===== src/rtl/pll_lock_monitor_if.sv =====
// Monitor-side bundle: reference input and controls in, lock status and measurement out.
// Carries no flow control; every output is a registered level or single-cycle pulse.
// master drives the controls and observes the status; slave is the monitor itself.
interface pll_lock_monitor_if #(
    parameter int CNT_W = 16
);
    logic             ref_in;
    logic             enable;
    logic             err_clr;
    logic             locked;
    logic             ref_lost;
    logic [CNT_W-1:0] meas;
    logic             meas_valid;
    logic [7:0]       err_cnt;

    modport master (
        output ref_in, enable, err_clr,
        input  locked, ref_lost, meas, meas_valid, err_cnt
    );

    modport slave (
        input  ref_in, enable, err_clr,
        output locked, ref_lost, meas, meas_valid, err_cnt
    );
endinterface


===== src/rtl/pll_lock_monitor.sv =====
// Purpose: frequency-checks the local clock against an async reference; derives LOCKED / REF_LOST.
// Latency: REF_IN edge reaches the logic 3 clk later; all outputs registered, MEAS_VALID 1 clk after close.
// Backpressure: none; MEAS_VALID is a one-shot pulse and is not held for a consumer.
module pll_lock_monitor #(
    parameter int REF_EDGES    = 16,
    parameter int RATIO        = 10,
    parameter int TOL          = 2,
    parameter int LOCK_WINDOWS = 4,
    parameter int TIMEOUT      = 64,
    parameter int CNT_W        = 16
) (
    input  logic              clk,
    input  logic              rst,
    pll_lock_monitor_if.slave mon
);
    localparam int EDGE_W = $clog2(REF_EDGES + 1);
    localparam int GAP_W  = $clog2(TIMEOUT + 1);
    localparam int GOOD_W = $clog2(LOCK_WINDOWS + 1);
    localparam int TARGET = REF_EDGES * RATIO;
    localparam logic [CNT_W-1:0] CNT_MAX = '1;
    localparam logic [CNT_W:0]   MEAS_LO = (CNT_W+1)'((TARGET > TOL) ? TARGET - TOL : 0);
    localparam logic [CNT_W:0]   MEAS_HI = (CNT_W+1)'(TARGET + TOL);

    typedef enum logic [1:0] {IDLE, ALIGN, MEASURE, LOST} state_t;

    state_t            state, state_nxt;
    logic              s1, s2, s3;
    logic              ref_edge;
    logic [CNT_W-1:0]  cnt;
    logic [EDGE_W-1:0] edges;
    logic [GAP_W-1:0]  gap;
    logic [GOOD_W-1:0] good_cnt;
    logic              locked_q, ref_lost_q, meas_valid_q;
    logic [CNT_W-1:0]  meas_q;
    logic [7:0]        err_q;

    logic              track_gap, timeout, open_win, close_win, win_sat, win_good;
    logic [CNT_W:0]    meas_sum;
    logic [CNT_W-1:0]  meas_new;
    logic [GOOD_W-1:0] good_inc;

    assign ref_edge = s2 & ~s3;

    always_ff @(posedge clk) begin
        if (rst) state <= IDLE;
        else     state <= state_nxt;
    end

    always_comb begin
        state_nxt = state;
        if (!mon.enable) begin
            state_nxt = IDLE;
        end else begin
            case (state)
                IDLE:    state_nxt = ALIGN;
                ALIGN:   if (timeout) state_nxt = LOST;
                         else if (ref_edge) state_nxt = MEASURE;
                MEASURE: if (timeout) state_nxt = LOST;
                LOST:    if (ref_edge) state_nxt = MEASURE;
                default: state_nxt = IDLE;
            endcase
        end
    end

    // Timeout and edge are exclusive by construction, so timeout outranks a window close.
    always_comb begin
        track_gap = (state == ALIGN) || (state == MEASURE);
        timeout   = mon.enable && track_gap && !ref_edge && (gap == GAP_W'(TIMEOUT - 1));
        open_win  = mon.enable && ref_edge && ((state == ALIGN) || (state == LOST));
        close_win = mon.enable && ref_edge && (state == MEASURE)
                    && (edges == EDGE_W'(REF_EDGES - 1));
        win_sat   = (cnt == CNT_MAX);
        meas_sum  = {1'b0, cnt} + (CNT_W+1)'(1);
        meas_new  = win_sat ? cnt : meas_sum[CNT_W-1:0];
        win_good  = !win_sat && (meas_sum >= MEAS_LO) && (meas_sum <= MEAS_HI);
        good_inc  = (good_cnt == GOOD_W'(LOCK_WINDOWS)) ? good_cnt : good_cnt + GOOD_W'(1);
    end

    always_ff @(posedge clk) begin
        if (rst) begin
            {s1, s2, s3}  <= 3'b000;
            cnt           <= '0;
            edges         <= '0;
            gap           <= '0;
            good_cnt      <= '0;
            locked_q      <= 1'b0;
            ref_lost_q    <= 1'b0;
            meas_q        <= '0;
            meas_valid_q  <= 1'b0;
            err_q         <= '0;
        end else begin
            s1           <= mon.ref_in;
            s2           <= s1;
            s3           <= s2;
            meas_valid_q <= 1'b0;
            if (!mon.enable) begin
                cnt        <= '0;
                edges      <= '0;
                gap        <= '0;
                good_cnt   <= '0;
                locked_q   <= 1'b0;
                ref_lost_q <= 1'b0;
            end else begin
                if (timeout || ref_edge || !track_gap) gap <= '0;
                else                                   gap <= gap + GAP_W'(1);

                if (timeout) begin
                    ref_lost_q <= 1'b1;
                    locked_q   <= 1'b0;
                    good_cnt   <= '0;
                    cnt        <= '0;
                    edges      <= '0;
                end else if (open_win) begin
                    ref_lost_q <= 1'b0;
                    cnt        <= '0;
                    edges      <= '0;
                end else if (close_win) begin
                    // The closing edge doubles as the opening edge of the next window.
                    cnt          <= '0;
                    edges        <= '0;
                    meas_q       <= meas_new;
                    meas_valid_q <= 1'b1;
                    if (win_good) begin
                        good_cnt <= good_inc;
                        locked_q <= (good_inc == GOOD_W'(LOCK_WINDOWS));
                    end else begin
                        good_cnt <= '0;
                        locked_q <= 1'b0;
                        if (err_q != 8'hFF) err_q <= err_q + 8'd1;
                    end
                end else if (state == MEASURE) begin
                    if (!win_sat) cnt <= cnt + CNT_W'(1);
                    if (ref_edge) edges <= edges + EDGE_W'(1);
                end
            end
            if (mon.err_clr) err_q <= '0;
        end
    end

    assign mon.locked     = locked_q;
    assign mon.ref_lost   = ref_lost_q;
    assign mon.meas       = meas_q;
    assign mon.meas_valid = meas_valid_q;
    assign mon.err_cnt    = err_q;
endmodule


===== src/flat_wrapper.sv =====
// flat-port wrapper written by rule: the top's interface ports become plain ports
module pll_lock_monitor_flat 
#(
    parameter int REF_EDGES    = 16,
    parameter int RATIO        = 10,
    parameter int TOL          = 2,
    parameter int LOCK_WINDOWS = 4,
    parameter int TIMEOUT      = 64,
    parameter int CNT_W        = 16
)
  (clk, rst, mon_ref_in, mon_enable, mon_err_clr, mon_locked, mon_ref_lost, mon_meas, mon_meas_valid, mon_err_cnt);
  pll_lock_monitor_if #(.CNT_W(CNT_W)) mon_i ();
  input  logic clk;
  input  logic rst;
  input wire logic [$bits(mon_i.ref_in)-1:0] mon_ref_in;
  input wire logic [$bits(mon_i.enable)-1:0] mon_enable;
  input wire logic [$bits(mon_i.err_clr)-1:0] mon_err_clr;
  output wire logic [$bits(mon_i.locked)-1:0] mon_locked;
  output wire logic [$bits(mon_i.ref_lost)-1:0] mon_ref_lost;
  output wire logic [$bits(mon_i.meas)-1:0] mon_meas;
  output wire logic [$bits(mon_i.meas_valid)-1:0] mon_meas_valid;
  output wire logic [$bits(mon_i.err_cnt)-1:0] mon_err_cnt;
  assign mon_i.ref_in = mon_ref_in;
  assign mon_i.enable = mon_enable;
  assign mon_i.err_clr = mon_err_clr;
  assign mon_locked = mon_i.locked;
  assign mon_ref_lost = mon_i.ref_lost;
  assign mon_meas = mon_i.meas;
  assign mon_meas_valid = mon_i.meas_valid;
  assign mon_err_cnt = mon_i.err_cnt;
  pll_lock_monitor #(.REF_EDGES(REF_EDGES), .RATIO(RATIO), .TOL(TOL), .LOCK_WINDOWS(LOCK_WINDOWS), .TIMEOUT(TIMEOUT), .CNT_W(CNT_W)) u_core (.clk(clk), .rst(rst), .mon(mon_i));
endmodule

===== config.mk =====
export PLATFORM = ihp-sg13g2
export DESIGN_NAME = pll_lock_monitor_flat
export DESIGN_NICKNAME = d
export VERILOG_FILES = /design/src/rtl/pll_lock_monitor_if.sv /design/src/rtl/pll_lock_monitor.sv /design/src/flat_wrapper.sv
export SDC_FILE = /design/constraint.sdc
export NUM_CORES = 1
export LEC_CHECK = 0
export BUFFER_PORTS_ARGS = -buffer_cell sg13g2_buf_2
export CAP_MARGIN = 20
export CORE_ASPECT_RATIO = 1.2
export CORE_MARGIN = 20
export CORE_UTILIZATION = 45
export CTS_CLUSTER_SIZE = 5
export DETAILED_ROUTE_END_ITERATION = 12
export SYNTH_ARGS = -nofsm -noshare
export SYNTH_HDL_FRONTEND = slang
export SYNTH_SLANG_ARGS = --single-unit

===== constraint.sdc =====
create_clock -name clk -period 2.5 [get_ports clk]
set_clock_uncertainty 0.1 [all_clocks]
set_input_delay 0.125 -clock clk [delete_from_list [all_inputs] [get_ports clk]]
set_output_delay 0.125 -clock clk [all_outputs]
set_load 0.1 [all_outputs]

==> reports/summary.txt, run 1 <==
status: finished with violations
failing checks: max-fanout violations
fmax: 0.556 GHz
CP arrival: 1.90 ns
DRT Metal2 WL: 5600 um
crit path cell chain: nand2b_1 > nor4_2 > buf_2 > buf_1 > buf_1 > o21ai_1 > a21oi_1
internal power: 1.86 mW
global-route usage over all layers: 5.79%
core region area: 12700 um^2
Worst Hold Class: primary input to register
Worst Path Max Fanout: 8
register bit total from synthesis: 63
drt initial violations: 151
die area: 24300 um^2
Layout area overhead: 17.8%
antenna diode count: 0
DP HPWL: 7510 um
GPL Wtd Cong: 0.462
CTS Hold Bufs: 3
max-fanout violation count: 1
Worst path slowest cell: nor4_2
IO Count: 32
Fin Setup TNS: 0 ns
WL final: 9740 um
critical path type: register to register
vias per cell: 5.73
min Tclk post-route: 1.80 ns
Final #Nets: 476
Worst Setup End Kind: register
Netlist cell types: 33
CTS clock-pin slew for the worst setup and hold paths: 0.03 ns
Placed Cells: 449
Peak VDD IR: 3310 uV
final hold vios: 0
total of max-cap violations: 0
initial antenna violation count: 0
setup violators final: 0
DR DRC count: 0
cts bufs inserted: 17
Critical Path RT: 2.60 ns
Reg2Reg Setup Slack: 0.70 ns
Final Cycle Share: 71.9%
crit start category: register
fin util: 55.7%
syn_area_per_cell: 16.7 um^2
cell types occupying the most area after synthesis: dfrbpq_1 51%, a21oi_1 5.4%, o21ai_1 5.4%
most frequent cells in the layout: 63 x dfrbpq_1, 63 x tiehi, 36 x o21ai_1, 36 x a21oi_1, 34 x nor2_1
Mapped Cells: 360
Slew HR: 82.9%
sequential power share: 63.4%
Lkg Pwr: 379 nW
largest net degree at the start of global routing: 17
RSZ-0062 raised after global routing: false
# Taps: 0
layout cell share with drive strength beyond 1: 11.5%
Yosys warnings: 1
cell repeated most along the worst path: buf_1
Clock Latency Late Sink: 0.33 ns
CTS tree: built
first-pass GRT wire length: 16200 um
Largest stage delay, worst path: 0.38 ns
die width: 146 um
Clk pwr share: 35.0%
routed wl Metal3: 3880 um
vias in the first global route: 2623
Slew @ Worst Pin: 0.430 ns
Cell Pwr Density: 305 nW/um^2
Via Count: 2691
grt ovf: 0
sequential share of the synthesized area: 51.3%
die height: 167 um
setup bufs post-CTS: 0
post-DR wirelength/cell: 20.7 um
Finished Layout Cells: 470
Slew Viols, Final: 0
switching part of the total: 13.9%
combinational share of power: 1.6%
number of H-tree levels: 4
Port Buffers: 31
# rows: 32
Clock Sinks: 63
share of the synthesized area in the top cell type: 51.3%
root buf cell: buf_4
PostCTS Resize Cnt: 0
Yosys top cell by area: dfrbpq_1
CTS Buffer Depth: 2
Initial Utilization: 47.3%
DR WL Metal4: 264 um
Syn Std Cell Area: 6010 um^2
ANT nets after route: 0
Sw Pwr: 0.300 mW
drt first pass iters: 4
## flip-flops by register name (all words and copies together), names as in the netlist
| name | flops |
|---|---|
| u_core.edges | 5 |
| u_core.s3 | 1 |
| u_core.mon.err_cnt | 8 |
| u_core.mon.ref_lost | 1 |
| u_core.s1 | 1 |
| u_core.mon.meas_valid | 1 |
| u_core.s2 | 1 |
| u_core.state | 2 |
| u_core.good_cnt | 3 |
| u_core.cnt | 16 |
| u_core.mon.locked | 1 |
| u_core.gap | 7 |
| u_core.mon.meas | 16 |
## layer usage
metal   vias up  track usage (%)  part of all wire [%]
Metal3       45             8.19                    40
Metal1     1468                -                     -
Metal4        0                0                   2.7
Metal2     1178             15.9                    57
Metal5        -                0                     0
## critical path, delay by kind of cell (launching register included)
family,cells,cell delay (ns)
AOI/OAI and AO/OA,2,0.17
buffers and inverters,3,0.56
DFF,1,0.22
and+or+nand+nor,2,0.63
## synthesized netlist by cell type, drive strengths merged
library cell,count
mux2,1
buf,17
nand4,11
and3,1
a21o,1
nor4,10
a21oi,38
nand2b,11
tiehi,1
or2,9
nand3,12
a22oi,2
and2,6
nor2b,7
nand2,23
o21ai,36
nor3,15
a221oi,1
nor2,35
xnor2,10
nand3b,2
inv,12
and4,5
xor2,16
dfrbpq,63
or3,12
or4,3
## power groups by stage
| stage | Combinational (mW) | Sequential [mW] | Clock, mW |
|---|---|---|---|
| final | 0.0353 | 1.37 | 0.755 |
| after detailed placement | 0.0314 | 1.38 | 0 |
| after global routing | 0.0405 | 1.37 | 0.819 |
| after global placement | 0.0309 | 1.38 | 0 |
| after floorplan | 0.0262 | 1.38 | 0 |
| after CTS | 0.0343 | 1.37 | 0.775 |
## metrics by stage
stage	hold slack [ns]	setup slack (ns)	area (um^2)	power (mW)
after detailed placement	0.154	0.697	6640	1.41
after floorplan	0.0778	1.04	6460	1.41
after global placement	0.153	0.736	6640	1.41
after global routing	0.0276	0.485	7090	2.23
final	0.00747	0.702	7090	2.16
after CTS	0.00723	0.691	7090	2.18
## final timing paths
check                                startpoint               endpoint  cells past startpoint
worst min-delay path                mon_err_clr  u_core.mon.err_cnt[2]                      3
worst min register to register        u_core.s1              u_core.s2                      1
worst max-delay path            u_core.state[0]    u_core.mon.meas[10]                      7
worst max register to register  u_core.state[0]    u_core.mon.meas[10]                      7
## kinds of logic (layout without fill, tap and decap cells)
group	after synthesis	in the layout	synth area share, %
AND/OR/NAND/NOR	162	162	25.4
AO/OA/AOI/OAI	78	78	12.2
flip-flops	63	63	51.3
buffers and inverters	29	77	4.46
XOR/XNOR	26	26	6.27
other	1	63	0.121
multiplexers	1	1	0.302
## cell type report
type                            instances  area [um^2]
Sequential cell                        63         3090
Inverter                               12         65.3
Multi-Input combinational cell        267         2650
Clock inverter                          1         5.44
Tie cell                               63          457
Clock buffer                           17          392
Fill cell                             715         5630
Timing Repair Buffer                   47          426
(Power assumes the default switching activity.)
==> inputs of run 2 (changes only) <==
- ABC_AREA: unset -> 1
- PLACE_DENSITY: unset -> 0.65
- clock period: 2.5 -> 1.7 ns (I/O delays scaled with it)
==> run 2 against run 1 <==
  * The flow still finishes with violations (max-fanout violations)
  * Synthesized area fell by 6.0%
  * Highest routed layer unchanged
  * Non-clock buffer count rose by 34
  * Hold slack improved by 0.16 ns
  * Register-to-register slack got worse by 0.66 ns
  * Routed wire length rose by 1.7%
  * Power rose by 48%
  * Clock power rose by 48%
  * Synthesized cell count rose by 4.4%
  * Sequential share of layout area fell by 1.7 points
  * Critical endpoint is now u_core.cnt[8]
==> reports/summary.txt, run 2 <==
status: finished with violations
failing checks: max-fanout violations
Netlist cell types: 26 (-21%)
Worst path depth: 14 (+7)
die height: 163 um (-2.3%)
Top Family by Delay on Critical Path: simple AND/OR/NAND/NOR gates
share of the synthesized area in the top cell type: 54.6% (+3.3 points)
Worst Setup End Kind: register
core region area: 11900 um^2 (-6.2%)
Reg2Reg Setup Slack: 0.04 ns (-0.66 ns)
Clock Sinks: 63 (unchanged)
number of H-tree levels: 4 (unchanged)
cts bufs inserted: 17 (unchanged)
Reg area: 3090 um^2 (+0.12%)
Mapped Cells: 376 (+4.4%)
worst reg2reg startpoint: u_core.cnt[3]
Slew Viols, Final: 0 (unchanged)
most frequent cells in the layout: 63 x tiehi, 61 x dfrbpq_1, 54 x nor2_1
Worst Hold Class: register to register
Worst path slowest cell: dfrbpq_1
sequential share of the synthesized area: 54.6% (+3.3 points)
Via Count: 2685 (-0.22%)
Finished Layout Cells: 528 (+12%)
Yosys warnings: 1 (unchanged)
multi-input logic area: 2320 um^2 (-13%)
register bit total from synthesis: 63 (unchanged)
CP arrival: 1.77 ns (-0.13 ns)
Worst Setup SP: u_core.cnt[3]
Syn Std Cell Area: 5650 um^2 (-6.0%)
syn_area_per_cell: 15.0 um^2 (-10%)
antenna diode count: 0 (unchanged)
Slew @ Worst Pin: 0.225 ns (-0.204 ns)
Fin Setup TNS: 0 ns (unchanged)
DR WL Metal4: 284 um (+7.6%)
R2R depth: 14 (+7)
Initial Utilization: 47.4% (+0.11 points)
layout cell share with drive strength beyond 1: 21.6% (+10 points)
top-count cell post-synth: nor2_1
Final Cycle Share: 97.4% (+25 points)
crit path cell chain: nand2_1 > inv_1 > nand4_1 > buf_2 > nor3_2 > nand3_1 > nor3_2 > nand3_1 > buf_4 > nand2_2 > inv_4 > buf_16 > nor2_1 > nor2_1
worst path bufs/invs: 5 (+2)
routed wl Metal3: 4250 um (+9.6%)
Placed Cells: 492 (+9.6%)
global-route usage over all layers: 6.19% (+0.40 points)
setup violators final: 0 (unchanged)
critical path type: register to register
Final #Nets: 534 (+12%)
Yosys top cell by area: dfrbpq_1
max-fanout violation count: 1 (unchanged)
IO Count: 32 (unchanged)
min Tclk post-route: 1.66 ns (-0.143 ns)
# Taps: 0 (unchanged)
grt ovf: 0 (unchanged)
fin util: 61.8% (+6.1 points)
post-DR wirelength/cell: 18.8 um (-9.5%)
RSZ-0062 raised after global routing: true
Fillers: 651 (-9.0%)
total of max-cap violations: 0 (unchanged)
Peak VDD IR: 5220 uV (+58%)
Layout area overhead: 30.4%
DRT Metal2 WL: 5370 um (-4.1%)
largest net degree at the start of global routing: 17 (unchanged)
DP HPWL: 7480 um (-0.47%)
crit start category: register
ANT nets after route: 0 (unchanged)
worst hold slack: 0.167 ns (+0.159 ns)
Port Buffers: 31 (unchanged)
die width: 142 um (-2.2%)
vias per cell: 5.09 (-11%)
cell types occupying the most area after synthesis: dfrbpq_1 55%, nor2_1 8.5%, nand2_1 5.9%
Largest stage delay, worst path: 0.19 ns (-0.19 ns)
CTS clock-pin slew for the worst setup and hold paths: 0.03 ns (about the same)
fmax: 0.604 GHz (+8.6%)
die area: 23200 um^2 (-4.5%)
Worst Path Max Fanout: 7 (-1)
WL final: 9910 um (+1.7%)
setup ws final: 0.0442 ns (-0.657 ns)
CTS Buffer Depth: 2 (unchanged)
Lkg Pwr: 319 nW (-16%)
drt first pass iters: 4 (unchanged)
commonest register cell after synthesis: dfrbpq_1
# rows: 31 (-3.1%)
Cell Pwr Density: 434 nW/um^2 (+42%)
reg2reg end: u_core.cnt[8]
Slew HR: 91.0% (+8.2 points)
Clock Latency Late Sink: 0.33 ns (about the same)
final hold vios: 0 (unchanged)
Critical Path End: u_core.cnt[8]
DR DRC count: 0 (unchanged)
drt initial violations: 87 (-42%)
CTS tree: built
initial antenna violation count: 0 (unchanged)
most common cell after layout, fill and taps aside: tiehi
first-pass GRT wire length: 16000 um (-1.2%)
vias in the first global route: 2663 (+1.5%)
GPL Wtd Cong: 0.485 (+4.9%)
root buf cell: buf_4
pre-CTS setup slack: 0.0389 ns (-0.658 ns)
Synth top cells by count: 66 x nor2_1, 63 x dfrbpq_1, 50 x inv_1
Critical Path RT: 1.82 ns (-0.78 ns)
[run 2: changes by cell type after synthesis, moves of 12 or more]
cell,delta
inv_1,+38
nor2_1,+32
or3_1,-12
xor2_1,-14
o21ai_1,-15
nand2_1,+23
[run 2: worst reg2reg max path, delay by kind of cell (launching register included)]
family                 cells  stage delay [ns]
and+or+nand+nor            9             0.83
buffers and inverters      5             0.42
DFF                        1             0.19
[run 2: logic make-up after synthesis]
| kind of cell | after synthesis | share of synthesized area [%] |
|---|---|---|
| simple gates | 181 | 26.3 |
| flops | 63 | 54.6 |
| buf+inv | 63 | 7.12 |
| compound gates | 59 | 9.56 |
| xor+xnor | 9 | 2.31 |
| other cells | 1 | 0.128 |
[run 2: worst min path at each step]
stage          startpoint         to  cells after the start
2_1_floorplan         rst  u_core.s1                      1
6_report        u_core.s1  u_core.s2                      1
5_1_grt         u_core.s1  u_core.s2                      1
3_3_place_gp   mon_ref_in  u_core.s1                      2
4_1_cts         u_core.s1  u_core.s2                      1
3_5_place_dp   mon_ref_in  u_core.s1                      2
[run 2: per-layer routing]
layer | GRT usage (%) | part of all wire [%]
Metal2 | 16.2 | 54
Metal3 | 9.37 | 43
Metal4 | 0 | 2.9
Metal5 | 0 | 0
[run 2: what timing repair did]
action / CTS / global route
hold endpoints to repair: 14 / 0
gates resized for setup: 0 / 49
setup buffers: 0 / 15
setup endpoints to repair: 0 / 54
hold buffers: 5 / 0
[run 2: power by group]
part / total, mW / internal (mW) / switching (mW)
Sequential: 2.01 / 2.01 / 0.00227
Clock: 1.12 / 0.709 / 0.412
Combinational: 0.0646 / 0.0196 / 0.0449
Total: 3.20 / 2.74 / 0.459
[run 2: through the flow]
step           cell area (um^2)  power (mW)
2_1_floorplan              6100        2.07
3_3_place_gp               6560        2.09
3_5_place_dp               6560        2.09
4_1_cts                    7040        3.22
5_1_grt                    7370        3.30
6_report                   7370        3.20
[run 2: final cells by class]
type / count / share of cell area [%]
tie: 63 / 6.20
clock inverter: 1 / 0.0738
inverter: 54 / 4.23
sequential: 63 / 41.9
timing repair buffer: 81 / 10.8
clock buffer: 17 / 5.31
multi-input combinational: 249 / 31.4
==> inputs of run 3 (changes only) <==
- CORE_UTILIZATION: 45 -> 58
- PLACE_DENSITY: 0.65 -> 0.81
==> run 3 against run 2 <==
  * The run ends with max-fanout violations, negative setup slack unresolved
  * Core utilization up 18 points
  * Global-route usage up 1.1 points
  * Worst setup slack lost 0.054 ns
  * Sequential power is essentially flat
  * Register-to-register slack lost 0.05 ns
  * Combinational power is 2% lower
  * Count of clock-buffer cells in the layout unchanged
  * First-iteration DRC count grew 78%
  * Die area is 17% lower
  * Fmax decreased by 3.1%
  * Power decreased by 0.19%
  * Highest routed layer unchanged
==> reports/summary.txt, run 3 (synthesized netlist as in run 2, its figures left out) <==
status: finished with violations
failing checks: max-fanout violations, negative setup slack
RSZ-0062 raised after global routing: true
post-DR wirelength/cell: 19.0 um (+1.0%)
Slew Viols, Final: 0 (unchanged)
die area: 19300 um^2 (-17%)
final instance area: 7280 um^2 (-1.3%)
Worst Setup End Kind: register
Cell Pwr Density: 439 nW/um^2 (+1.2%)
R2R depth: 12 (-2)
cts bufs inserted: 17 (unchanged)
internal power: 2.74 mW (about the same)
Clk pwr share: 34.9% (about the same)
worst path bufs/invs: 3 (-2)
Layout area overhead: 28.7%
largest net degree at the start of global routing: 17 (unchanged)
combinational share of power: 2.0% (about the same)
# rows: 27 (-13%)
drt first pass iters: 4 (unchanged)
final hold vios: 0 (unchanged)
first-pass GRT wire length: 15800 um (-0.90%)
Final #Nets: 532 (-0.37%)
die height: 148 um (-9.0%)
WL final: 9980 um (+0.66%)
setup violators final: 7 (+7)
Worst Path Max Fanout: 8 (+1)
Clock Latency Late Sink: 0.33 ns (about the same)
number of H-tree levels: 4 (unchanged)
Sw Pwr: 0.454 mW (-1.2%)
Port Buffers: 31 (unchanged)
crit path cell chain: nand2_2 > nor2b_1 > nand4_1 > nor3_2 > nand3_1 > nor3_2 > nand3_1 > buf_2 > inv_2 > nor2_2 > buf_8 > a21oi_2
worst hold slack: 0.167 ns (-0.000149 ns)
setup ws final: -0.00961 ns (-0.0538 ns)
CTS clock-pin slew for the worst setup and hold paths: 0.03 ns (about the same)
Hold Crit Depth: 1 (unchanged)
drt initial violations: 155 (+78%)
die width: 130 um (-8.6%)
sequential power share: 63.1% (+0.2 points)
global-route usage over all layers: 7.31% (+1.1 points)
CTS tree: built
Hold Crit Start: u_core.s1
GPL Wtd Cong: 0.503 (+3.6%)
Reg2Reg Setup Slack: -0.01 ns (-0.05 ns)
Initial Utilization: 61.7% (+14 points)
grt ovf: 0 (unchanged)
most frequent cells in the layout: 63 x tiehi, 61 x nor2_1, 60 x dfrbpq_1
Final Cycle Share: 101% (+3.2 points)
Slew @ Worst Pin: 0.220 ns (-0.00575 ns)
Cell Area, Placed: 6460 um^2 (-1.5%)
ANT nets after route: 0 (unchanged)
reg2reg end: u_core.mon.meas[12]
hold endpoint: u_core.s2
CTS Buffer Depth: 2 (unchanged)
layout cell share with drive strength beyond 1: 19.0% (-2.6 points)
Slew HR: 91.2% (+0.23 points)
switching part of the total: 14.2% (-0.14 points)
vias per cell: 5.17 (+1.7%)
vias in the first global route: 2708 (+1.7%)
worst reg2reg startpoint: u_core.cnt[1]
Via Count: 2720 (+1.3%)
fin util: 79.4% (+18 points)
crit start category: register
min Tclk post-route: 1.71 ns (+0.0538 ns)
fmax: 0.585 GHz (-3.1%)
IO Count: 32 (unchanged)
initial antenna violation count: 0 (unchanged)
Clock Sinks: 63 (unchanged)
Top Family by Delay on Critical Path: simple AND/OR/NAND/NOR gates
core region area: 9160 um^2 (-23%)
Largest stage delay, worst path: 0.21 ns (+0.02 ns)
DR DRC count: 0 (unchanged)
Lkg Pwr: 158 nW (-50%)
max-fanout violation count: 1 (unchanged)
antenna diode count: 0 (unchanged)
Fin Setup TNS: -0.0221 ns (-0.0221 ns)
Worst Hold Class: register to register
critical path type: register to register
Worst path slowest cell: dfrbpq_2
total of max-cap violations: 0 (unchanged)
most common cell after layout, fill and taps aside: tiehi
Critical Path RT: 1.80 ns (-0.02 ns)
Peak VDD IR: 4570 uV (-12%)
DP HPWL: 7560 um (+1.1%)
CP arrival: 1.81 ns (+0.04 ns)
root buf cell: buf_4
# Taps: 0 (unchanged)
==> run 3: power by group through the flow <==
stage	registers (mW)	clock network [mW]	logic (mW)
floorplan	2.03	0	0.0370
detailed placement	2.03	0	0.0509
global placement	2.03	0	0.0495
global route	2.01	1.20	0.0720
CTS	2.01	1.13	0.0581
finish	2.01	1.12	0.0630
==> run 3: routing by layer <==
layer / share of wire [%] / routed length [um] / global-route usage [%]
Metal5: 0 / 0 / 0
Metal4: 2.4 / 243 / 0.0500
Metal2: 58 / 5810 / 20.5
Metal3: 39 / 3920 / 10.2
==> run 3: layout make-up <==
class                   count  area, um^2
clock buffers              17         392
clock inverters             1        5.44
fillers                   393        1890
repair buffers             79         733
inverters                  54         310
tie cells                  63         457
multi-input cells         249        2290
flip-flops and latches     63        3090
==> run 3: worst max path at each step <==
stage                   from             endpoint  slack [ns]  depth (start not counted)
2_1_floorplan  u_core.cnt[1]  u_core.mon.meas[10]        0.11                         12
3_3_place_gp   u_core.cnt[0]        u_core.cnt[7]        0.05                         12
3_5_place_dp   u_core.cnt[0]       u_core.cnt[13]       -0.03                         12
4_1_cts        u_core.cnt[0]  u_core.mon.meas[12]        0.02                         12
5_1_grt        u_core.cnt[1]  u_core.mon.meas[12]       -0.15                         12
6_report       u_core.cnt[1]  u_core.mon.meas[12]       -0.01                         12
==> run 3: what timing repair did <==
item,CTS,global route
pin swaps,0,11
endpoints found under the hold margin,14,0
setup buffers,1,19
hold buffers,5,0
gates resized for setup,0,39
setup endpoints to repair,6,51
==> run 3: through the flow <==
stage          total power [mW]  setup WS [ns]  cells
5_1_grt                    3.28         -0.152    526
6_report                   3.19       -0.00961    526
3_3_place_gp               2.08         0.0490    483
2_1_floorplan              2.07          0.112    438
3_5_place_dp               2.08        -0.0264    483
4_1_cts                    3.20         0.0179    507
==> run 3: worst reg2reg max path, delay by kind of cell (launching register included) <==
family / cells / stage delay (ns)
AOI/OAI and AO/OA: 1 / 0.07
buffers and inverters: 3 / 0.27
DFF: 1 / 0.21
and+or+nand+nor: 8 / 0.95
